## src/rtl/pipe_stage_buffer_pkg.sv

```systemverilog
// Shared stage-boundary definitions: buffer occupancy states and stall counter sizing.
// Used by pipe_stage_buffer at every pipeline boundary (deco/exe, exe/mem, mem/wb).
package pipe_stage_buffer_pkg;

    typedef enum logic [1:0] {
        EMPTY = 2'd0,
        ONE   = 2'd1,
        FULL  = 2'd2
    } buf_state_t;

    localparam int unsigned STALL_CNT_W = 16;
    localparam logic [STALL_CNT_W-1:0] STALL_CNT_MAX = '1;

    function automatic logic state_can_accept(input buf_state_t s);
        return s != FULL;
    endfunction

    function automatic logic state_has_head(input buf_state_t s);
        return s != EMPTY;
    endfunction

endpackage

```

## src/rtl/pipe_stage_buffer.sv

```systemverilog
// Two-entry (main + skid) pipeline stage buffer with registered in_ready/out_valid.
// Optional stall cycle counter output when PIPE_STAGE_STALL_CNT_EN is defined.
module pipe_stage_buffer
    import pipe_stage_buffer_pkg::*;
#(
    parameter int unsigned DATA_W = 128,
    parameter int unsigned CU_W   = 8
) (
    input  logic              clk,
    input  logic              rst,
    input  logic              in_valid,
    output logic              in_ready,
    input  logic [CU_W-1:0]   in_cu,
    input  logic [DATA_W-1:0] in_data,
    output logic              out_valid,
    input  logic              out_ready,
    output logic [CU_W-1:0]   out_cu,
    output logic [DATA_W-1:0] out_data,
    input  logic              flush
`ifdef PIPE_STAGE_STALL_CNT_EN
    ,
    output logic [STALL_CNT_W-1:0] stall_cnt
`endif
);

    buf_state_t state_q;
    buf_state_t state_d;

    logic in_ready_q;
    logic out_valid_q;

    logic [CU_W-1:0]   main_cu_q;
    logic [DATA_W-1:0] main_data_q;
    logic [CU_W-1:0]   skid_cu_q;
    logic [DATA_W-1:0] skid_data_q;

    logic in_xfer;
    logic out_xfer;
    logic load_main_from_in;
    logic load_main_from_skid;
    logic load_skid_from_in;

    assign in_xfer  = in_valid && in_ready_q;
    assign out_xfer = out_valid_q && out_ready;

    always_comb begin
        state_d             = state_q;
        load_main_from_in   = 1'b0;
        load_main_from_skid = 1'b0;
        load_skid_from_in   = 1'b0;
        if (flush) begin
            state_d = EMPTY;
        end else begin
            unique case (state_q)
                EMPTY: begin
                    if (in_xfer) begin
                        state_d           = ONE;
                        load_main_from_in = 1'b1;
                    end
                end
                ONE: begin
                    unique case ({in_xfer, out_xfer})
                        2'b10: begin
                            state_d           = FULL;
                            load_skid_from_in = 1'b1;
                        end
                        2'b01: state_d = EMPTY;
                        2'b11: load_main_from_in = 1'b1;
                        default: state_d = ONE;
                    endcase
                end
                FULL: begin
                    if (out_xfer) begin
                        state_d             = ONE;
                        load_main_from_skid = 1'b1;
                    end
                end
                default: state_d = EMPTY;
            endcase
        end
    end

    // Handshake flags are separate flops fed from state_d so neither port sees a decode path.
    always_ff @(posedge clk or posedge rst) begin
        if (rst) begin
            state_q     <= EMPTY;
            in_ready_q  <= 1'b1;
            out_valid_q <= 1'b0;
        end else begin
            state_q     <= state_d;
            in_ready_q  <= state_can_accept(state_d);
            out_valid_q <= state_has_head(state_d);
        end
    end

    always_ff @(posedge clk) begin
        if (load_main_from_in) begin
            main_cu_q   <= in_cu;
            main_data_q <= in_data;
        end else if (load_main_from_skid) begin
            main_cu_q   <= skid_cu_q;
            main_data_q <= skid_data_q;
        end
        if (load_skid_from_in) begin
            skid_cu_q   <= in_cu;
            skid_data_q <= in_data;
        end
    end

    assign in_ready  = in_ready_q;
    assign out_valid = out_valid_q;
    // Control bundle reads as a bubble whenever no head is held.
    assign out_cu    = out_valid_q ? main_cu_q : '0;
    assign out_data  = main_data_q;

`ifdef PIPE_STAGE_STALL_CNT_EN
    logic [STALL_CNT_W-1:0] stall_cnt_q;

    always_ff @(posedge clk or posedge rst) begin
        if (rst) begin
            stall_cnt_q <= '0;
        end else if (out_valid_q && !out_ready && (stall_cnt_q != STALL_CNT_MAX)) begin
            stall_cnt_q <= stall_cnt_q + STALL_CNT_W'(1);
        end
    end

    assign stall_cnt = stall_cnt_q;
`endif

endmodule

```

## config.mk

```make
export PLATFORM = ihp-sg13g2
export DESIGN_NAME = pipe_stage_buffer
export DESIGN_NICKNAME = d
export VERILOG_FILES = /design/src/rtl/pipe_stage_buffer_pkg.sv /design/src/rtl/pipe_stage_buffer.sv
export SDC_FILE = /design/constraint.sdc
export NUM_CORES = 1
export LEC_CHECK = 0
export ABC_CLOCK_PERIOD_IN_PS = 1400
export BUFFER_PORTS_ARGS = -buffer_cell sg13g2_buf_2
export CORE_UTILIZATION = 40
export CTS_BUF_LIST = sg13g2_buf_8 sg13g2_buf_16
export DETAILED_ROUTE_END_ITERATION = 8
export SLEW_MARGIN = 20
export SYNTH_ARGS = -nofsm -noshare
export SYNTH_HDL_FRONTEND = slang
export SYNTH_SLANG_ARGS = --single-unit
export TNS_END_PERCENT = 1
```

## constraint.sdc

```tcl
create_clock -name clk -period 1.4 [get_ports clk]
set_input_delay 0 -clock clk [delete_from_list [all_inputs] [get_ports clk]]
set_output_delay 0 -clock clk [all_outputs]
set_load 0.02 [all_outputs]
```

## ihp-sg13g2_excerpts/config.mk

```make
# Excerpt of ihp-sg13g2/config.mk
# The design's config.mk overrides what is set with ?=.
export DONT_USE_CELLS += \
sg13g2_lgcp_1 \
sg13g2_sighold \
sg13g2_slgcp_1 \
sg13g2_dfrbp_2
export CORE_MARGIN ?= 17.5
export PLACE_DENSITY ?= 0.65
export MIN_ROUTING_LAYER    ?= Metal2
export MAX_ROUTING_LAYER    ?= Metal5
```

## ihp-sg13g2_excerpts/tech.lef

```lef
# Excerpt of ihp-sg13g2/lef/sg13g2_tech.lef
LAYER Metal2
  TYPE ROUTING ;
  DIRECTION VERTICAL ;
  PITCH 0.48 ;
  WIDTH 0.20 ;
END Metal2
LAYER Metal3
  TYPE ROUTING ;
  DIRECTION HORIZONTAL ;
  PITCH 0.42 ;
  WIDTH 0.20 ;
END Metal3
LAYER Metal4
  TYPE ROUTING ;
  DIRECTION VERTICAL ;
  PITCH 0.48 ;
  WIDTH 0.20 ;
END Metal4
LAYER Metal5
  TYPE ROUTING ;
  DIRECTION HORIZONTAL ;
  PITCH 0.42 ;
  WIDTH 0.20 ;
END Metal5
# Excerpt of ihp-sg13g2/lef/sg13g2_stdcell.lef
SITE CoreSite
  CLASS CORE ;
  SIZE 0.48 BY 3.78 ;
END CoreSite
```

## ihp-sg13g2_excerpts/setRC.tcl

```tcl
# Excerpt of ihp-sg13g2/setRC.tcl
# Resistance in kohm and capacitance in pF, per um of wire. Final timing uses extracted values instead.
set_layer_rc -layer Metal2 -resistance 2.53519E-03 -capacitance 1.69121E-04
set_layer_rc -layer Metal3 -resistance 1.54329E-03 -capacitance 1.82832E-04
set_layer_rc -layer Metal4 -resistance 6.31424E-04 -capacitance 1.66454E-04
set_layer_rc -layer Metal5 -resistance 6.84051E-04 -capacitance 8.57431E-05
set_wire_rc -signal -resistance 2.07259E-03 -capacitance 1.73072E-04
set_wire_rc -clock -resistance 2.48603E-03 -capacitance 1.44812E-04
```

## ihp-sg13g2_excerpts/cells.lib

```liberty
/* An excerpt, not the whole library; the values are those that the flow read. It holds, for a
   selection of cell families, the type with the most instances after synthesis (run 1). It also
   covers part of the worst setup path after layout (run 1). Some of that path's arcs have their
   delay table, with only the index points near the path's slews and loads. The other tables are
   samples, cut to their first index points. Everything else is left out. */
/* ihp-sg13g2/lib/sg13g2_stdcell_typ_1p20V_25C.lib */
library (sg13g2_stdcell_typ_1p20V_25C) {
  delay_model : table_lookup;
  capacitive_load_unit (1,pf);
  leakage_power_unit : "1pW";
  time_unit : "1ns";
  voltage_unit : "1V";
  nom_temperature : 25;
  nom_voltage : 1.2;
  operating_conditions (sg13g2_stdcell_typ_1p20V_25C) {
    process : 1;
    temperature : 25;
    voltage : 1.2;
  }
  power_lut_template (POWER_7x7ds1) {
    variable_1 : input_transition_time;
    variable_2 : total_output_net_capacitance;
  }
  lu_table_template (TIMING_DELAY_7x7ds1) {
    variable_1 : input_net_transition;
    variable_2 : total_output_net_capacitance;
  }
  power_lut_template (passive_POWER_7x1ds1) {
    variable_1 : input_transition_time;
  }
  cell (sg13g2_and2_1) {
    area : 9.072;
    cell_leakage_power : 137.61;
    pin (X) {
      direction : "output";
      function : "(A*B)";
      max_capacitance : 0.3;
    }
    pin (A) {
      direction : "input";
      capacitance : 0.00254256;
      rise_capacitance : 0.00254437;
      fall_capacitance : 0.00254074;
    }
    pin (B) {
      direction : "input";
      capacitance : 0.00253612;
      rise_capacitance : 0.0025895;
      fall_capacitance : 0.00248274;
    }
  }
  cell (sg13g2_buf_4) {
    area : 14.5152;
    pin (X) {
      direction : "output";
      function : "A";
      max_capacitance : 1.2;
      timing () {
        related_pin : "A";
        timing_sense : positive_unate;
        timing_type : combinational;
        cell_rise (TIMING_DELAY_7x7ds1) {
          index_1 ("0.0186, 0.0966, 0.174");
          index_2 ("0.001, 0.0936, 0.156");
          values ( \
            "0.0708627, 0.146472, 0.190494", \
            "0.112562, 0.189354, 0.233147", \
            "0.142069, 0.221334, 0.264958" \
          );
        }
      }
    }
    pin (A) {
      direction : "input";
      capacitance : 0.00370215;
      rise_capacitance : 0.0038592;
      fall_capacitance : 0.00354511;
    }
  }
  cell (sg13g2_buf_8) {
    area : 23.5872;
    cell_leakage_power : 692.69;
    pin (X) {
      direction : "output";
      function : "A";
      max_capacitance : 2.4;
    }
    pin (A) {
      direction : "input";
      capacitance : 0.00856578;
      rise_capacitance : 0.00870885;
      fall_capacitance : 0.00842272;
    }
  }
  cell (sg13g2_dfrbpq_1) {
    area : 48.9888;
    cell_leakage_power : 510.516;
    pin (Q) {
      direction : "output";
      function : "IQ";
      max_capacitance : 0.3;
    }
    pin (CLK) {
      direction : "input";
      capacitance : 0.00276968;
      rise_capacitance : 0.00296935;
      fall_capacitance : 0.00253673;
      internal_power () {
        rise_power (passive_POWER_7x1ds1) {
          index_1 ("0.0186, 0.0966");
          values ( \
            "0.0110468, 0.0106605" \
          );
        }
      }
    }
    pin (D) {
      direction : "input";
      capacitance : 0.00141962;
      rise_capacitance : 0.00140953;
      fall_capacitance : 0.00142972;
    }
    pin (RESET_B) {
      direction : "input";
      capacitance : 0.00508666;
      rise_capacitance : 0.00509659;
      fall_capacitance : 0.00507838;
    }
    ff (IQ,IQN) {
      clear : "RESET_B'";
      clocked_on : "CLK";
      next_state : "D";
    }
  }
  cell (sg13g2_inv_1) {
    area : 5.4432;
    cell_leakage_power : 63.0032;
    pin (Y) {
      direction : "output";
      function : "!(A)";
      max_capacitance : 0.3;
      timing () {
        related_pin : "A";
        timing_sense : negative_unate;
        timing_type : combinational;
        cell_fall (TIMING_DELAY_7x7ds1) {
          index_1 ("0.0186, 0.0966, 0.174");
          index_2 ("0.001, 0.0234");
          values ( \
            "0.0198838, 0.0721482", \
            "0.0396842, 0.11785", \
            "0.0504068, 0.151895" \
          );
        }
      }
    }
    pin (A) {
      direction : "input";
      capacitance : 0.00286745;
      rise_capacitance : 0.0029192;
      fall_capacitance : 0.00281571;
    }
  }
  cell (sg13g2_mux2_1) {
    area : 18.144;
    cell_leakage_power : 246.339;
    pin (X) {
      direction : "output";
      function : "(!S*A0)+(S*A1)";
      max_capacitance : 0.3;
      timing () {
        related_pin : "A1";
        timing_sense : positive_unate;
        timing_type : combinational;
        cell_fall (TIMING_DELAY_7x7ds1) {
          index_1 ("0.0186, 0.0966");
          index_2 ("0.001, 0.0234");
          values ( \
            "0.0969935, 0.171768", \
            "0.128675, 0.204437" \
          );
        }
      }
      internal_power () {
        related_pin : "S";
        rise_power (POWER_7x7ds1) {
          index_1 ("0.0186, 0.0966, 0.174");
          index_2 ("0.001, 0.0234, 0.039");
          values ( \
            "0.00907677, 0.00945737, 0.00948487", \
            "0.00898543, 0.00934673, 0.00940513", \
            "0.00895423, 0.00924473, 0.00930633" \
          );
        }
      }
    }
    pin (A0) {
      direction : "input";
      capacitance : 0.00278055;
      rise_capacitance : 0.00282301;
      fall_capacitance : 0.00273808;
    }
    pin (A1) {
      direction : "input";
      capacitance : 0.00288461;
      rise_capacitance : 0.0029269;
      fall_capacitance : 0.00284232;
    }
    pin (S) {
      direction : "input";
      capacitance : 0.00505031;
      rise_capacitance : 0.00509659;
      fall_capacitance : 0.00500403;
    }
  }
  cell (sg13g2_nor4_2) {
    area : 21.7728;
    pin (Y) {
      direction : "output";
      function : "!(A+B+C+D)";
      max_capacitance : 0.6;
      timing () {
        related_pin : "A";
        timing_sense : negative_unate;
        timing_type : combinational;
        cell_rise (TIMING_DELAY_7x7ds1) {
          index_1 ("0.0186, 0.0966, 0.174");
          index_2 ("0.001, 0.0468");
          values ( \
            "0.111204, 0.386114", \
            "0.13666, 0.41212", \
            "0.153314, 0.431654" \
          );
        }
      }
    }
    pin (A) {
      direction : "input";
      capacitance : 0.00575888;
      rise_capacitance : 0.00569235;
      fall_capacitance : 0.0058254;
    }
    pin (B) {
      direction : "input";
      capacitance : 0.00571716;
      rise_capacitance : 0.00569981;
      fall_capacitance : 0.0057345;
    }
    pin (C) {
      direction : "input";
      capacitance : 0.00567206;
      rise_capacitance : 0.00570015;
      fall_capacitance : 0.00564397;
    }
    pin (D) {
      direction : "input";
      capacitance : 0.00553397;
      rise_capacitance : 0.00571868;
      fall_capacitance : 0.00534926;
    }
  }
}
```

### After elaboration in Yosys (flattened, before gate mapping)

Index checks and enable logic that the tools add are counted.

* flip-flop bits (word level): 276
* input port bits: 141

* equal/unequal tests: 6
* muxes and demuxes: 20
* reductions and logical operators: 5

Operators with widths (number)
* 128-bit 2-to-1 mux: 2
* 8-bit 2-to-1 mux: 3
* 2-bit one-hot mux with 3 select lines: 2
* 1-bit 2-to-1 mux: 9
* 2-bit == test, second input constant: 3
* 2-bit 2-to-1 mux: 3
* 2-bit by 1-bit == test with 1-bit output, second input constant: 2
* 2-bit nonzero test: 2
* 1-bit logical AND: 2
* 2-bit logical NOT: 1
* 2-bit != test, second input constant: 1
* 1-bit one-hot mux with 2 select lines: 1

### Depth between registers and ports, before layout

Gate-level depths: netlist (run 1).

* word-level depth: 6
* gate-level depth with buffers: 8
* depth with buffers taken out: 4

### Least setup slack after synthesis (run 1)

OpenSTA, ideal clock, no wires.

* kind: register -> register
* from: register out_valid_q, in the netlist out_valid
* to: register main_data_q[0], in the netlist out_data[0]
* setup time: 0.122 ns
* arrival time: 1.083 ns
* data required time: 1.278 ns
* setup slack: 0.195 ns
* cell stages (with the launch flop): 8
* path buffers: 3
* period minus slack after synthesis: 1.205 ns
* path through: dfrbpq_1 > buf_8 > nand2_2 > nor4_2 > buf_8 > buf_8 > mux2_1 > mux2_1

* longest elaborated chain between the ends: 6
* elaborated cells on any way between the ends: 10

Ends and longest elaborated chain
* from (decl): RTL line pipe_stage_buffer.sv:30 `logic out_valid_q;`
* from (signal assigned): RTL line pipe_stage_buffer.sv:92 `out_valid_q <= state_has_head(state_d);`
* 1-bit logical AND *: RTL line pipe_stage_buffer.sv:44 `assign out_xfer = out_valid_q && out_ready;`
* 2-bit == test: RTL line pipe_stage_buffer.sv:62 `unique case ({in_xfer, out_xfer})`
* 1-bit 2-to-1 mux: RTL line pipe_stage_buffer.sv:62
* 1-bit one-hot mux with 2 select lines: RTL line pipe_stage_buffer.sv:54 `unique case (state_q)`
* 1-bit 2-to-1 mux: RTL line pipe_stage_buffer.sv:51 `if (flush) begin`
* 128-bit 2-to-1 mux or 2-bit nonzero test (tied branches)
* to (signal assigned): RTL line pipe_stage_buffer.sv:99 `main_data_q <= in_data;`
* to (signal assigned): RTL line pipe_stage_buffer.sv:102 `main_data_q <= skid_data_q;`
* to (decl): RTL line pipe_stage_buffer.sv:33 `logic [DATA_W-1:0] main_data_q;`

Every way passes the cells marked *; elsewhere a longest branch is shown, timed or not.
A chain may end at the register's enable or synchronous reset.

### Worst setup path in the final report (run 1)

* from: register state_q[1]
* to: register main_data_q[30], in the netlist out_data[30]

* longest elaborated chain between the ends: 4
* elaborated cells on any way between the ends: 9

Ends and longest elaborated chain
* from (decl): RTL line pipe_stage_buffer.sv:26 `buf_state_t state_q;`
* from (signal assigned): RTL line pipe_stage_buffer.sv:90 `state_q <= state_d;`
* 2-bit by 1-bit == test with 1-bit output (tied with other cells): RTL line pipe_stage_buffer.sv:54
* 1-bit one-hot mux with 2 select lines or 1-bit 2-to-1 mux (tied branches): RTL line pipe_stage_buffer.sv:54
* 1-bit 2-to-1 mux: RTL line pipe_stage_buffer.sv:51
* 128-bit 2-to-1 mux or 2-bit nonzero test (tied branches)

Parallel ways exist; a longest one is shown, timed or not.

### Cells and area after synthesis (run 1), for the excerpt's cell types

Cells by type
* mux2_1: number 408, total area 7402.8 um2
* dfrbpq_1: number 276, total area 13520.9 um2
* buf_8: number 25, total area 589.7 um2
* buf_4: number 11, total area 159.7 um2
* and2_1: number 9, total area 81.6 um2
* inv_1: number 3, total area 16.3 um2
* nor4_2: number 1, total area 21.8 um2
* other types (14): number 25, total area 284.8 um2
* total: number 758, total area 22077.6 um2

### Slew, load and delay along the final worst setup path (run 1)

Extracted parasitics: loads include the wires, and delays are computed at the effective capacitance, not at the whole load.

* kind: register -> register
* clock arrival at the launching flip-flop: 0.3000 ns

Arc by arc
* dfrbpq_2: arc CLK to Q, edges rise to rise, wire delay to the input 0.0000 ns, input transition 0.0247 ns, load capacitance 0.0214 pF, cell delay 0.2023 ns
* inv_1: arc A to Y, edges rise to fall, wire delay to the input 0.0001 ns, input transition 0.0554 ns, load capacitance 0.0093 pF, cell delay 0.0531 ns
* nor4_2: arc A to Y, edges fall to rise, wire delay to the input 0.0000 ns, input transition 0.0405 ns, load capacitance 0.0080 pF, cell delay 0.1605 ns
* buf_2: arc A to X, edges rise to rise, wire delay to the input 0.0001 ns, input transition 0.1307 ns, load capacitance 0.0174 pF, cell delay 0.1298 ns
* buf_8: arc A to X, edges rise to rise, wire delay to the input 0.0002 ns, input transition 0.0490 ns, load capacitance 0.0615 pF, cell delay 0.0939 ns
* buf_8: arc A to X, edges rise to rise, wire delay to the input 0.0005 ns, input transition 0.0432 ns, load capacitance 0.0090 pF, cell delay 0.0709 ns
* buf_8: arc A to X, edges rise to rise, wire delay to the input 0.0000 ns, input transition 0.0193 ns, load capacitance 0.0473 pF, cell delay 0.0739 ns
* buf_4: arc A to X, edges rise to rise, wire delay to the input 0.0009 ns, input transition 0.0355 ns, load capacitance 0.0595 pF, cell delay 0.1272 ns
* mux2_1: arc S to X, edges rise to fall, wire delay to the input 0.0014 ns, input transition 0.0740 ns, load capacitance 0.0037 pF, cell delay 0.1702 ns
* mux2_1: arc A1 to X, edges fall to fall, wire delay to the input 0.0000 ns, input transition 0.0368 ns, load capacitance 0.0048 pF, cell delay 0.1171 ns

* arrival time: 1.5022 ns
* data required time: 1.5815 ns
* setup slack: 0.0793 ns

==> results of run 1 <==
worst max-delay path: cells and delay by family (launching register included):
family / cells / cell delay, ns
buf+inv: 6 / 0.54
flops: 1 / 0.20
mux: 2 / 0.29
simple gates: 1 / 0.16
report_power, final:
group	total, mW	internal, mW	switching (mW)
logic	5.20	3.16	2.04
registers	16.1	15.0	1.13
clock network	6.92	4.61	2.31
total	28.2	22.8	5.48
layer usage:
metal / track usage (%) / up-vias / routed length (um)
Metal1: - / 4253 / -
Metal2: 18.0 / 3284 / 23000
Metal3: 11.9 / 36 / 18200
Metal4: 0 / 0 / 254
Metal5: 0 / - / 0
kinds of logic (layout without fill, tap and decap cells):
| group | after synthesis | count (layout) | share of synthesized area (%) |
|---|---|---|---|
| flip-flops | 276 | 276 | 61.2 |
| AND/OR/NAND/NOR | 18 | 18 | 0.830 |
| buffers and inverters | 50 | 561 | 4.08 |
| AO/OA/AOI/OAI | 4 | 4 | 0.214 |
| multiplexers | 408 | 408 | 33.5 |
| other | 1 | 272 | 0.0329 |
| XOR/XNOR | 1 | 1 | 0.0657 |
final timing paths:
check / start / endpoint / slack [ns]
min in group asynchronous: rst / out_valid / 0.36
setup / recovery: state_q[1] / out_data[30] / 0.08
hold / removal: out_ready / in_ready / 0.26
hold reg to reg: skid_data_q[97] / skid_data_q[97] / 0.31
max in group asynchronous: rst / state_q[0] / 1.01
setup reg to reg: state_q[1] / out_data[30] / 0.08
timing repair:
item	in CTS	in global routing
hold buffers	140	0
setup buffers	0	1
endpoints found under the hold margin	280	0
endpoints found under the setup margin	27	36
gates resized for setup	6	3
area by class of cell:
class	instances	share of cell area, %
Multi-Input combinational cell	431	24.7
Inverter	3	0.0527
Tie cell	272	6.38
Clock inverter	1	0.0352
Sequential cell	276	43.7
Timing Repair Buffer	508	18.6
Clock buffer	49	6.55
stage by stage:
step	setup TNS, ns	setup slack (ns)
finish	0	0.0793
global route	0	0.000795
CTS	0	0.0104
detailed placement	-5.64	-0.340
global placement	0	0.0739
floorplan	0	0.195
state kept, by name, summed over array words and instances (netlist names):
name / flops
in_ready: 1
main_cu_q: 8
out_data: 128
out_valid: 1
skid_cu_q: 8
skid_data_q: 128
state_q: 2
cells in the final DEF, fill, tap and decap left out:
cell type | netlist | layout
mux2_1 | 408 | 408
buf_2 | 10 | 304
dfrbpq_1 | 276 | 274
tiehi | 1 | 272
dlygate4sd3_1 | 0 | 140
buf_1 | 0 | 42
buf_16 | 1 | 40
buf_8 | 25 | 19
buf_4 | 11 | 12
and2_1 | 9 | 9
inv_1 | 3 | 3
nor2_1 | 2 | 2
nand2_1 | 2 | 2
dfrbpq_2 | 0 | 2
nand2b_2 | 1 | 1
nor3_2 | 1 | 1
a22oi_1 | 1 | 1
a21oi_1 | 1 | 1
nand2_2 | 1 | 1
xor2_1 | 1 | 1
nor4_2 | 1 | 1
a21o_1 | 1 | 1
a221oi_1 | 1 | 1
nand3_1 | 1 | 1
inv_4 | 0 | 1
==> results.py, run 1 <==
metrics = {
    "sta": {
        "holdWs_ns": 0.257,
        "rsz0062_at_grt": "false",
        "min_period_ns": 1.32,
        "clock_skew_ns": 0.00781,
        "fin_crit_sh_pct": 94.3,
        "setup_viol": 0,
        "slew-limit-headroom_pct": 89.9,
        "tightest_slew_ns": 0.254,
        "drv_fanout": 0,
        "slew_violations": 0,
        "max_freq_mhz": 757,
        "timing_hold_violations_final": 0,
    },
    "final_layout": {
        "fin_nets": 1677,
        "drive_above_1_share_pct": 24.8,
        "multi_input_area_mm2": 0.00765,
        "seq_area_mm2": 0.0135,
        "fin_area_mm2": 0.0310,
        "fin_cells": 1540,
        "final_core_util_pct": 57.3,
        "area_growth_syn_to_layout_pct": 40.2,
        "nFillCells": 2663,
        "num_antenna_cells": 0,
    },
    "cts": {
        "cts_htree_levels": 3,
        "clock_latency_ns": 0.30,
        "cts_sinks": 276,
        "clock_path_buffers": 3,
        "clock-root-buffer": "buf_8",
        "cts_tree": "built",
        "cts_buffers": 44,
        "clkTransAtPathRegs_ns": 0.02,
    },
    "placed_design": {
        "post_dp_cell_area_mm2": 0.0266,
        "dp_hpwl_um": 31900,
        "portBuffers": 278,
        "globalplace.congestion": 0.570,
        "dp.cells": 1350,
    },
    "synthesis": {
        "syn_area_mm2": 0.0221,
        "yosys_warnings": 1,
        "avgSynthCellArea_um2": 29.1,
        "yosysMostFrequentCell": "mux2_1",
        "yosys.area.top_type": "dfrbpq_1",
        "synth_common_cells": "mux2_1, dfrbpq_1, buf_8",
        "synth_seq_cells": 276,
        "yosysSeqAreaShare_pct": 61.2,
        "synth_top_area_share_pct": 61.2,
        "yosys_most_used_dff": "dfrbpq_1",
        "synth_cells": 758,
        "yosys-top-cells-area": "dfrbpq_1, mux2_1, buf_8",
        "netlist-cell-type-count": 21,
    },
    "global_route": {
        "grt-ovfl-total": 0,
        "grt_pass1_wl_um": 62500,
        "grt_start_max_net_pins": 9,
        "antenna_found_initial": 0,
        "grt_usage_pct": 7.35,
        "first_global_vias": 8634,
    },
    "route": {
        "vias": 7573,
        "dr.pass1.iters": 4,
        "drc_errors": 0,
        "viasPerCell": 4.92,
        "drtIter0Drc": 188,
        "wl_per_cell_um": 26.9,
        "routed_wl_um": 41400,
        "antenna_left": 0,
    },
    "critical_path": {
        "critical_path_required_ns": 1.58,
        "critPathMostFrequentCell": "buf_8",
        "endpoint_kind": "flip-flop",
        "reg2reg_depth": 9,
        "slowest_delay_ns": 0.20,
        "cp_max_fo": 8,
        "worstSetupStartpointType": "flip-flop",
        "cp_cell_sequence": "inv_1 > nor4_2 > buf_2 > buf_8 > buf_8 > buf_8 > buf_4 > mux2_1 > mux2_1",
        "worst-setup-path-type": "flip-flop to flip-flop",
        "slowest_stage": "dfrbpq_2",
        "worstPathArrival_ns": 1.50,
    },
    "floorplanning": {
        "taps": 0,
        "fp.dieArea_mm2": 0.0729,
        "ios": 279,
        "die_h_um": 270,
        "die_w_um": 270,
        "rows": 61,
        "core_mm2": 0.0540,
        "start_util_pct": 40.9,
    },
    "power_and_ir_drop": {
        "p_per_area_mw_per_mm2": 912,
        "leakage_nw": 1720,
        "total_power_mw": 28.2,
        "vdd_drop_max_uv": 6770,
    },
    "min_path": {
        "hold_path_class": "input pin to flip-flop",
        "min_path_cells": 3,
    },
    "job": {
        "drv.max_cap_violation_count": 0,
    },
    "status": {
        "outcome": "finished, final reports clean",
    },
}
Note: power is estimated with default switching activity, not from simulation.
==> run 2: changes to the inputs <==
--- a/config.mk
+++ b/config.mk
@@ -7,9 +7,11 @@
 export LEC_CHECK = 0
 export ABC_CLOCK_PERIOD_IN_PS = 1400
 export BUFFER_PORTS_ARGS = -buffer_cell sg13g2_buf_2
-export CORE_UTILIZATION = 40
+export CORE_UTILIZATION = 55
 export CTS_BUF_LIST = sg13g2_buf_8 sg13g2_buf_16
 export DETAILED_ROUTE_END_ITERATION = 8
+export GPL_TIMING_DRIVEN = 0
+export PLACE_DENSITY = 0.82
 export SLEW_MARGIN = 20
 export SYNTH_ARGS = -nofsm -noshare
 export SYNTH_HDL_FRONTEND = slang
==> run 2 against run 1 <==
Utilization up 24 points; highest routed layer unchanged; count of clock-buffer cells in the layout unchanged; sequential power about the same; combinational power up 6.2%; first-iteration DRC count up 140%; clock power up 1%.
==> results.py, run 2 (synthesis gave the netlist of run 1 again) <==
metrics = {
    "sta": {
        "clock_skew_ns": 0.00818,
        "drv_fanout": 0,
        "fin_crit_sh_pct": 99.3,
        "rsz0062_at_grt": "true",
        "timing_hold_violations_final": 0,
        "max_freq_mhz": 719,
        "slew-limit-headroom_pct": 90.2,
        "tightest_slew_ns": 0.247,
        "min_period_ns": 1.39,
        "fin_tns_setup_ns": 0,
        "setup_viol": 0,
        "setup_ws_ns": 0.00930,
        "slew_violations": 0,
    },
    "critical_path": {
        "worstPathArrival_ns": 1.57,
        "reg2reg_depth": 10,
        "worst-setup-path-type": "flip-flop to flip-flop",
        "worstSetupStartpointType": "flip-flop",
        "crit_start": "in_ready",
        "timing.rr.start": "in_ready",
        "cp_max_fo": 8,
        "critical_path_required_ns": 1.58,
        "endpoint_kind": "flip-flop",
    },
    "global_route": {
        "antenna_found_initial": 0,
        "first_global_vias": 8998,
        "grt_pass1_wl_um": 71300,
        "grt_start_max_net_pins": 9,
        "grt_usage_pct": 11.3,
        "grt-ovfl-total": 0,
    },
    "power_and_ir_drop": {
        "leakage_nw": 813,
        "vdd_drop_max_uv": 14900,
        "total_power_mw": 28.7,
        "p_per_area_mw_per_mm2": 901,
    },
    "floorplanning": {
        "ios": 279,
        "taps": 0,
        "core_mm2": 0.0392,
        "rows": 52,
        "fp.dieArea_mm2": 0.0554,
        "die_w_um": 235,
        "start_util_pct": 56.2,
        "die_h_um": 235,
    },
    "final_layout": {
        "area_growth_syn_to_layout_pct": 44.4,
        "multi_input_area_mm2": 0.00765,
        "final_core_util_pct": 81.2,
        "drive_above_1_share_pct": 27.5,
        "num_antenna_cells": 0,
        "final_common_cell": "mux2_1",
        "layout_common_cells": "mux2_1, buf_2, dfrbpq_1, tiehi, dlygate4sd3_1",
        "fin_nets": 1686,
        "seq_area_mm2": 0.0135,
        "nFillCells": 1201,
    },
    "cts": {
        "cts_htree_levels": 3,
        "clock_latency_ns": 0.31,
        "cts_buffers": 44,
        "cts_tree": "built",
        "clock_path_buffers": 3,
        "clkTransAtPathRegs_ns": 0.03,
        "cts_sinks": 276,
        "clock-root-buffer": "buf_8",
    },
    "placed_design": {
        "dp_slack_ns": -0.719,
        "portBuffers": 278,
        "globalplace.congestion": 0.540,
        "dp_hpwl_um": 33100,
    },
    "job": {
        "drv.max_cap_violation_count": 0,
    },
    "route": {
        "antenna_left": 0,
        "wl_per_cell_um": 31.4,
        "vias": 8098,
        "drc_errors": 0,
        "routed_wl_um": 48600,
        "drtIter0Drc": 445,
        "dr.pass1.iters": 4,
        "viasPerCell": 5.23,
    },
    "min_path": {
        "min_from": "in_valid",
        "min_path_cells": 6,
        "hold_path_class": "input pin to flip-flop",
    },
    "status": {
        "outcome": "finished, final reports clean",
    },
}
[run 2: final timing paths]
path,slack [ns],endpoint
setup / recovery,0.009,out_data[91]
hold / removal,0.11,in_ready
setup reg to reg,0.009,out_data[91]
hold reg to reg,0.31,skid_data_q[116]
max in group asynchronous,1.00,in_ready
min in group asynchronous,0.37,out_valid
[run 2: repair_timing]
item,in CTS,in global routing
hold buffers,140,0
setup buffers,1,5
gates resized for setup,74,29
endpoints found under the setup margin,243,170
pin swaps,2,4
hold endpoints to repair,280,0
[run 2: report_power, final]
group | internal [mW] | total, mW | switching (mW)
registers | 15.0 | 16.2 | 1.20
clock network | 4.61 | 7.01 | 2.39
logic | 3.25 | 5.52 | 2.27
[run 2: per-layer routing]
metal	track usage [%]	up-vias	wire [um]
Metal5	0	-	0
Metal4	0.118	0	935
Metal3	16.3	105	19400
Metal2	30.3	3727	28300
Metal1	-	4266	-
[run 2: layout make-up]
cell class                 count  share of cell area, %
tie                          272                   6.19
inverter                       3                 0.0512
clock inverter                 1                 0.0342
sequential                   276                   42.4
buffer                        47                   2.87
clock buffer                  49                   6.36
timing repair buffer         470                   18.0
multi-input combinational    431                   24.0
[run 2: through the flow]
step,instance area (um2),hold WS (ns),instances
2_1_floorplan,24000,0.0558,1029
3_3_place_gp,26600,0.166,1307
3_5_place_dp,26900,0.172,1353
4_1_cts,31700,0.00935,1544
5_1_grt,31900,0.0877,1549
6_report,31900,0.110,1549
[run 2: critical path, cell delays in order, from the launching register on]
cell and delay, ns:
dfrbpq_1 0.18, nand2b_2 0.13, nor3_2 0.15, nand2_1 0.09, buf_4 0.11, buf_8 0.10
buf_8 0.08, buf_8 0.09, buf_8 0.08, buf_4 0.11, mux2_1 0.16
==> run 3: changes to the inputs <==
--- a/config.mk
+++ b/config.mk
@@ -5,6 +5,7 @@
 export SDC_FILE = /design/constraint.sdc
 export NUM_CORES = 1
 export LEC_CHECK = 0
+export ABC_AREA = 1
 export ABC_CLOCK_PERIOD_IN_PS = 1400
 export BUFFER_PORTS_ARGS = -buffer_cell sg13g2_buf_2
 export CORE_UTILIZATION = 55
==> run 3 against run 2 <==
The run now ends with negative setup slack unresolved; count of clock-buffer cells in the layout unchanged; sequential cell count did not move; combinational power up 45%; non-clock buffer count up 86; sequential power grew 7%; register-to-register slack worse by 0.08 ns; largest cell class unchanged.
==> results.py, run 3 <==
metrics = {
    "global_route": {
        "grtUsagemetal2_pct": 36.3,
        "grt_start_max_net_pins": 11,
        "grt_use_metal3_pct": 19.1,
        "first_global_vias": 12200,
        "busiest_layer": "Metal2",
        "grt_pass1_wl_um": 91500,
        "antenna_found_initial": 0,
        "grt_usage_pct": 13.6,
        "grtUsagemetal4_pct": 0.738,
        "grt-ovfl-total": 0,
    },
    "route": {
        "drc_errors": 0,
        "wl_per_cell_um": 28.9,
        "viasPerCell": 5.59,
        "antenna_left": 0,
        "dr.pass1.iters": 5,
        "drtIter0Drc": 1039,
        "vias": 12200,
        "routed_wl_um": 63200,
    },
    "sta": {
        "rsz0062_at_grt": "true",
        "slew-limit-headroom_pct": 90.6,
        "setup_viol": 5,
        "clock_skew_ns": 0.00925,
        "tightest_slew_ns": 0.236,
        "slew_violations": 0,
        "drv_fanout": 0,
        "fin_tns_setup_ns": -0.0820,
        "min_period_ns": 1.47,
        "timing_hold_violations_final": 0,
        "fin_crit_sh_pct": 105,
        "max_freq_mhz": 682,
        "setup_ws_ns": -0.0664,
    },
    "placed_design": {
        "dp_hpwl_um": 40900,
        "portBuffers": 278,
        "globalplace.congestion": 0.550,
    },
    "final_layout": {
        "final_common_cell": "nand2_1",
        "layout_common_cells": "nand2_1, buf_2, dfrbpq_1, tiehi, nand3_1",
        "drive_above_1_share_pct": 24.7,
        "seq_area_mm2": 0.0135,
        "multi_input_area_mm2": 0.00898,
        "final_core_util_pct": 82.1,
        "area_growth_syn_to_layout_pct": 46.6,
        "num_antenna_cells": 0,
        "fin_nets": 2327,
        "nFillCells": 1411,
    },
    "critical_path": {
        "slowest_delay_ns": 0.19,
        "cp_cell_sequence": "buf_8 > buf_16 > nand2_2 > nand2_2 > buf_8 > buf_16 > buf_1 > buf_4 > nand3_1 > nand2_1 > nand2_1 > nand2_1",
        "worst-setup-path-type": "flip-flop to flip-flop",
        "worstSetupStartpointType": "flip-flop",
        "slowest_stage": "dfrbpq_2",
        "endpoint_kind": "flip-flop",
        "critPathMostFrequentCell": "nand2_1",
        "critical_path_required_ns": 1.59,
        "worstPathArrival_ns": 1.66,
        "cp_max_fo": 8,
    },
    "floorplanning": {
        "core_mm2": 0.0421,
        "rows": 54,
        "taps": 0,
        "fp.dieArea_mm2": 0.0586,
        "die_h_um": 242,
        "ios": 279,
        "start_util_pct": 56.0,
        "die_w_um": 242,
    },
    "synthesis": {
        "yosys-top-cells-area": "dfrbpq_1, nand2_1, mux2_1",
        "synth_seq_cells": 276,
        "yosysMostFrequentCell": "nand2_1",
        "yosysSeqAreaShare_pct": 57.3,
        "netlist-cell-type-count": 18,
        "synth_top_area_share_pct": 57.3,
        "yosys.area.top_type": "dfrbpq_1",
        "yosys_most_used_dff": "dfrbpq_1",
        "avgSynthCellArea_um2": 17.4,
        "yosys_warnings": 1,
        "syn_area_mm2": 0.0236,
        "synth_common_cells": "nand2_1, dfrbpq_1, nand3_1",
        "synth_cells": 1357,
    },
    "status": {
        "outcome": "complete, but fails checks",
        "violations": "negative setup slack",
    },
    "job": {
        "drv.max_cap_violation_count": 0,
    },
    "power_and_ir_drop": {
        "vdd_drop_max_uv": 14500,
        "leakage_nw": 830,
        "total_power_mw": 32.3,
        "p_per_area_mw_per_mm2": 936,
    },
    "cts": {
        "cts_sinks": 276,
        "clock-root-buffer": "buf_8",
        "clock_path_buffers": 3,
        "clkTransAtPathRegs_ns": 0.03,
        "cts_htree_levels": 3,
        "cts_buffers": 44,
        "clock_latency_ns": 0.31,
        "cts_tree": "built",
    },
    "min_path": {
        "hold_path_class": "input pin to flip-flop",
    },
}
[run 3: worst max-delay path, delay by kind of cell (launching register included)]
kind	cells	cell delay (ns)
flip-flops	1	0.19
AND/OR/NAND/NOR	6	0.55
buffers and inverters	6	0.60
[run 3: kinds of logic (layout without fill, tap and decap cells)]
kind of cell / count (synthesis) / in the layout / synth area share [%]
compound gates: 1 / 1 / 0.0460
buf+inv: 106 / 668 / 5.19
flops: 276 / 276 / 57.3
mux: 136 / 136 / 10.5
other cells: 1 / 272 / 0.0308
simple gates: 837 / 837 / 26.9
[run 3: final timing paths]
path                       slack (ns)      endpoint  cells after the start          from
min in group asynchronous        0.38     out_valid                      3           rst
max in group asynchronous        0.99     out_valid                      3           rst
hold reg to reg                  0.28  main_cu_q[7]                      2  main_cu_q[7]
setup / recovery                -0.07  out_data[20]                     12     out_valid
hold / removal                   0.08     out_valid                      5     out_ready
setup reg to reg                -0.07  out_data[20]                     12     out_valid
[run 3: through the flow]
| step | cell area, um2 | instances | worst slack, ns | hold WS (ns) |
|---|---|---|---|---|
| after global placement | 28100 | 1906 | 0.156 | 0.201 |
| after floorplan | 25600 | 1628 | 0.270 | 0.131 |
| after global routing | 34600 | 2190 | -0.150 | 0.0596 |
| after detailed placement | 28700 | 1996 | -1.15 | 0.203 |
| after CTS | 33900 | 2185 | -0.0477 | 0.0485 |
| final | 34600 | 2190 | -0.0664 | 0.0797 |
[run 3: cell type report]
cell class,instances,share of cell area [%]
buffer,91,4.19
clock buffer,49,5.86
tie,272,5.71
timing repair buffer,512,18.8
inverter,15,0.289
clock inverter,1,0.0315
sequential,276,39.1
multi-input combinational,974,26.0
[run 3: repair_timing]
action,in CTS,in global routing
pin swaps,6,31
endpoints found under the hold margin,278,0
resized for setup,154,94
endpoints found under the setup margin,272,177
hold buffers,138,0
setup buffers,1,4
[run 3: layer usage]
metal   share of wire, %  up-vias  wire length [um]
Metal4               6.5        3              4090
Metal3                39      537             24500
Metal2                55     5747             34600
Metal1                 -     5961                 -
Metal5             0.028        -                18
[run 3: power breakdown]
part | switching, mW | internal (mW)
logic | 4.21 | 3.77
registers | 1.41 | 15.9
clock network | 2.44 | 4.61
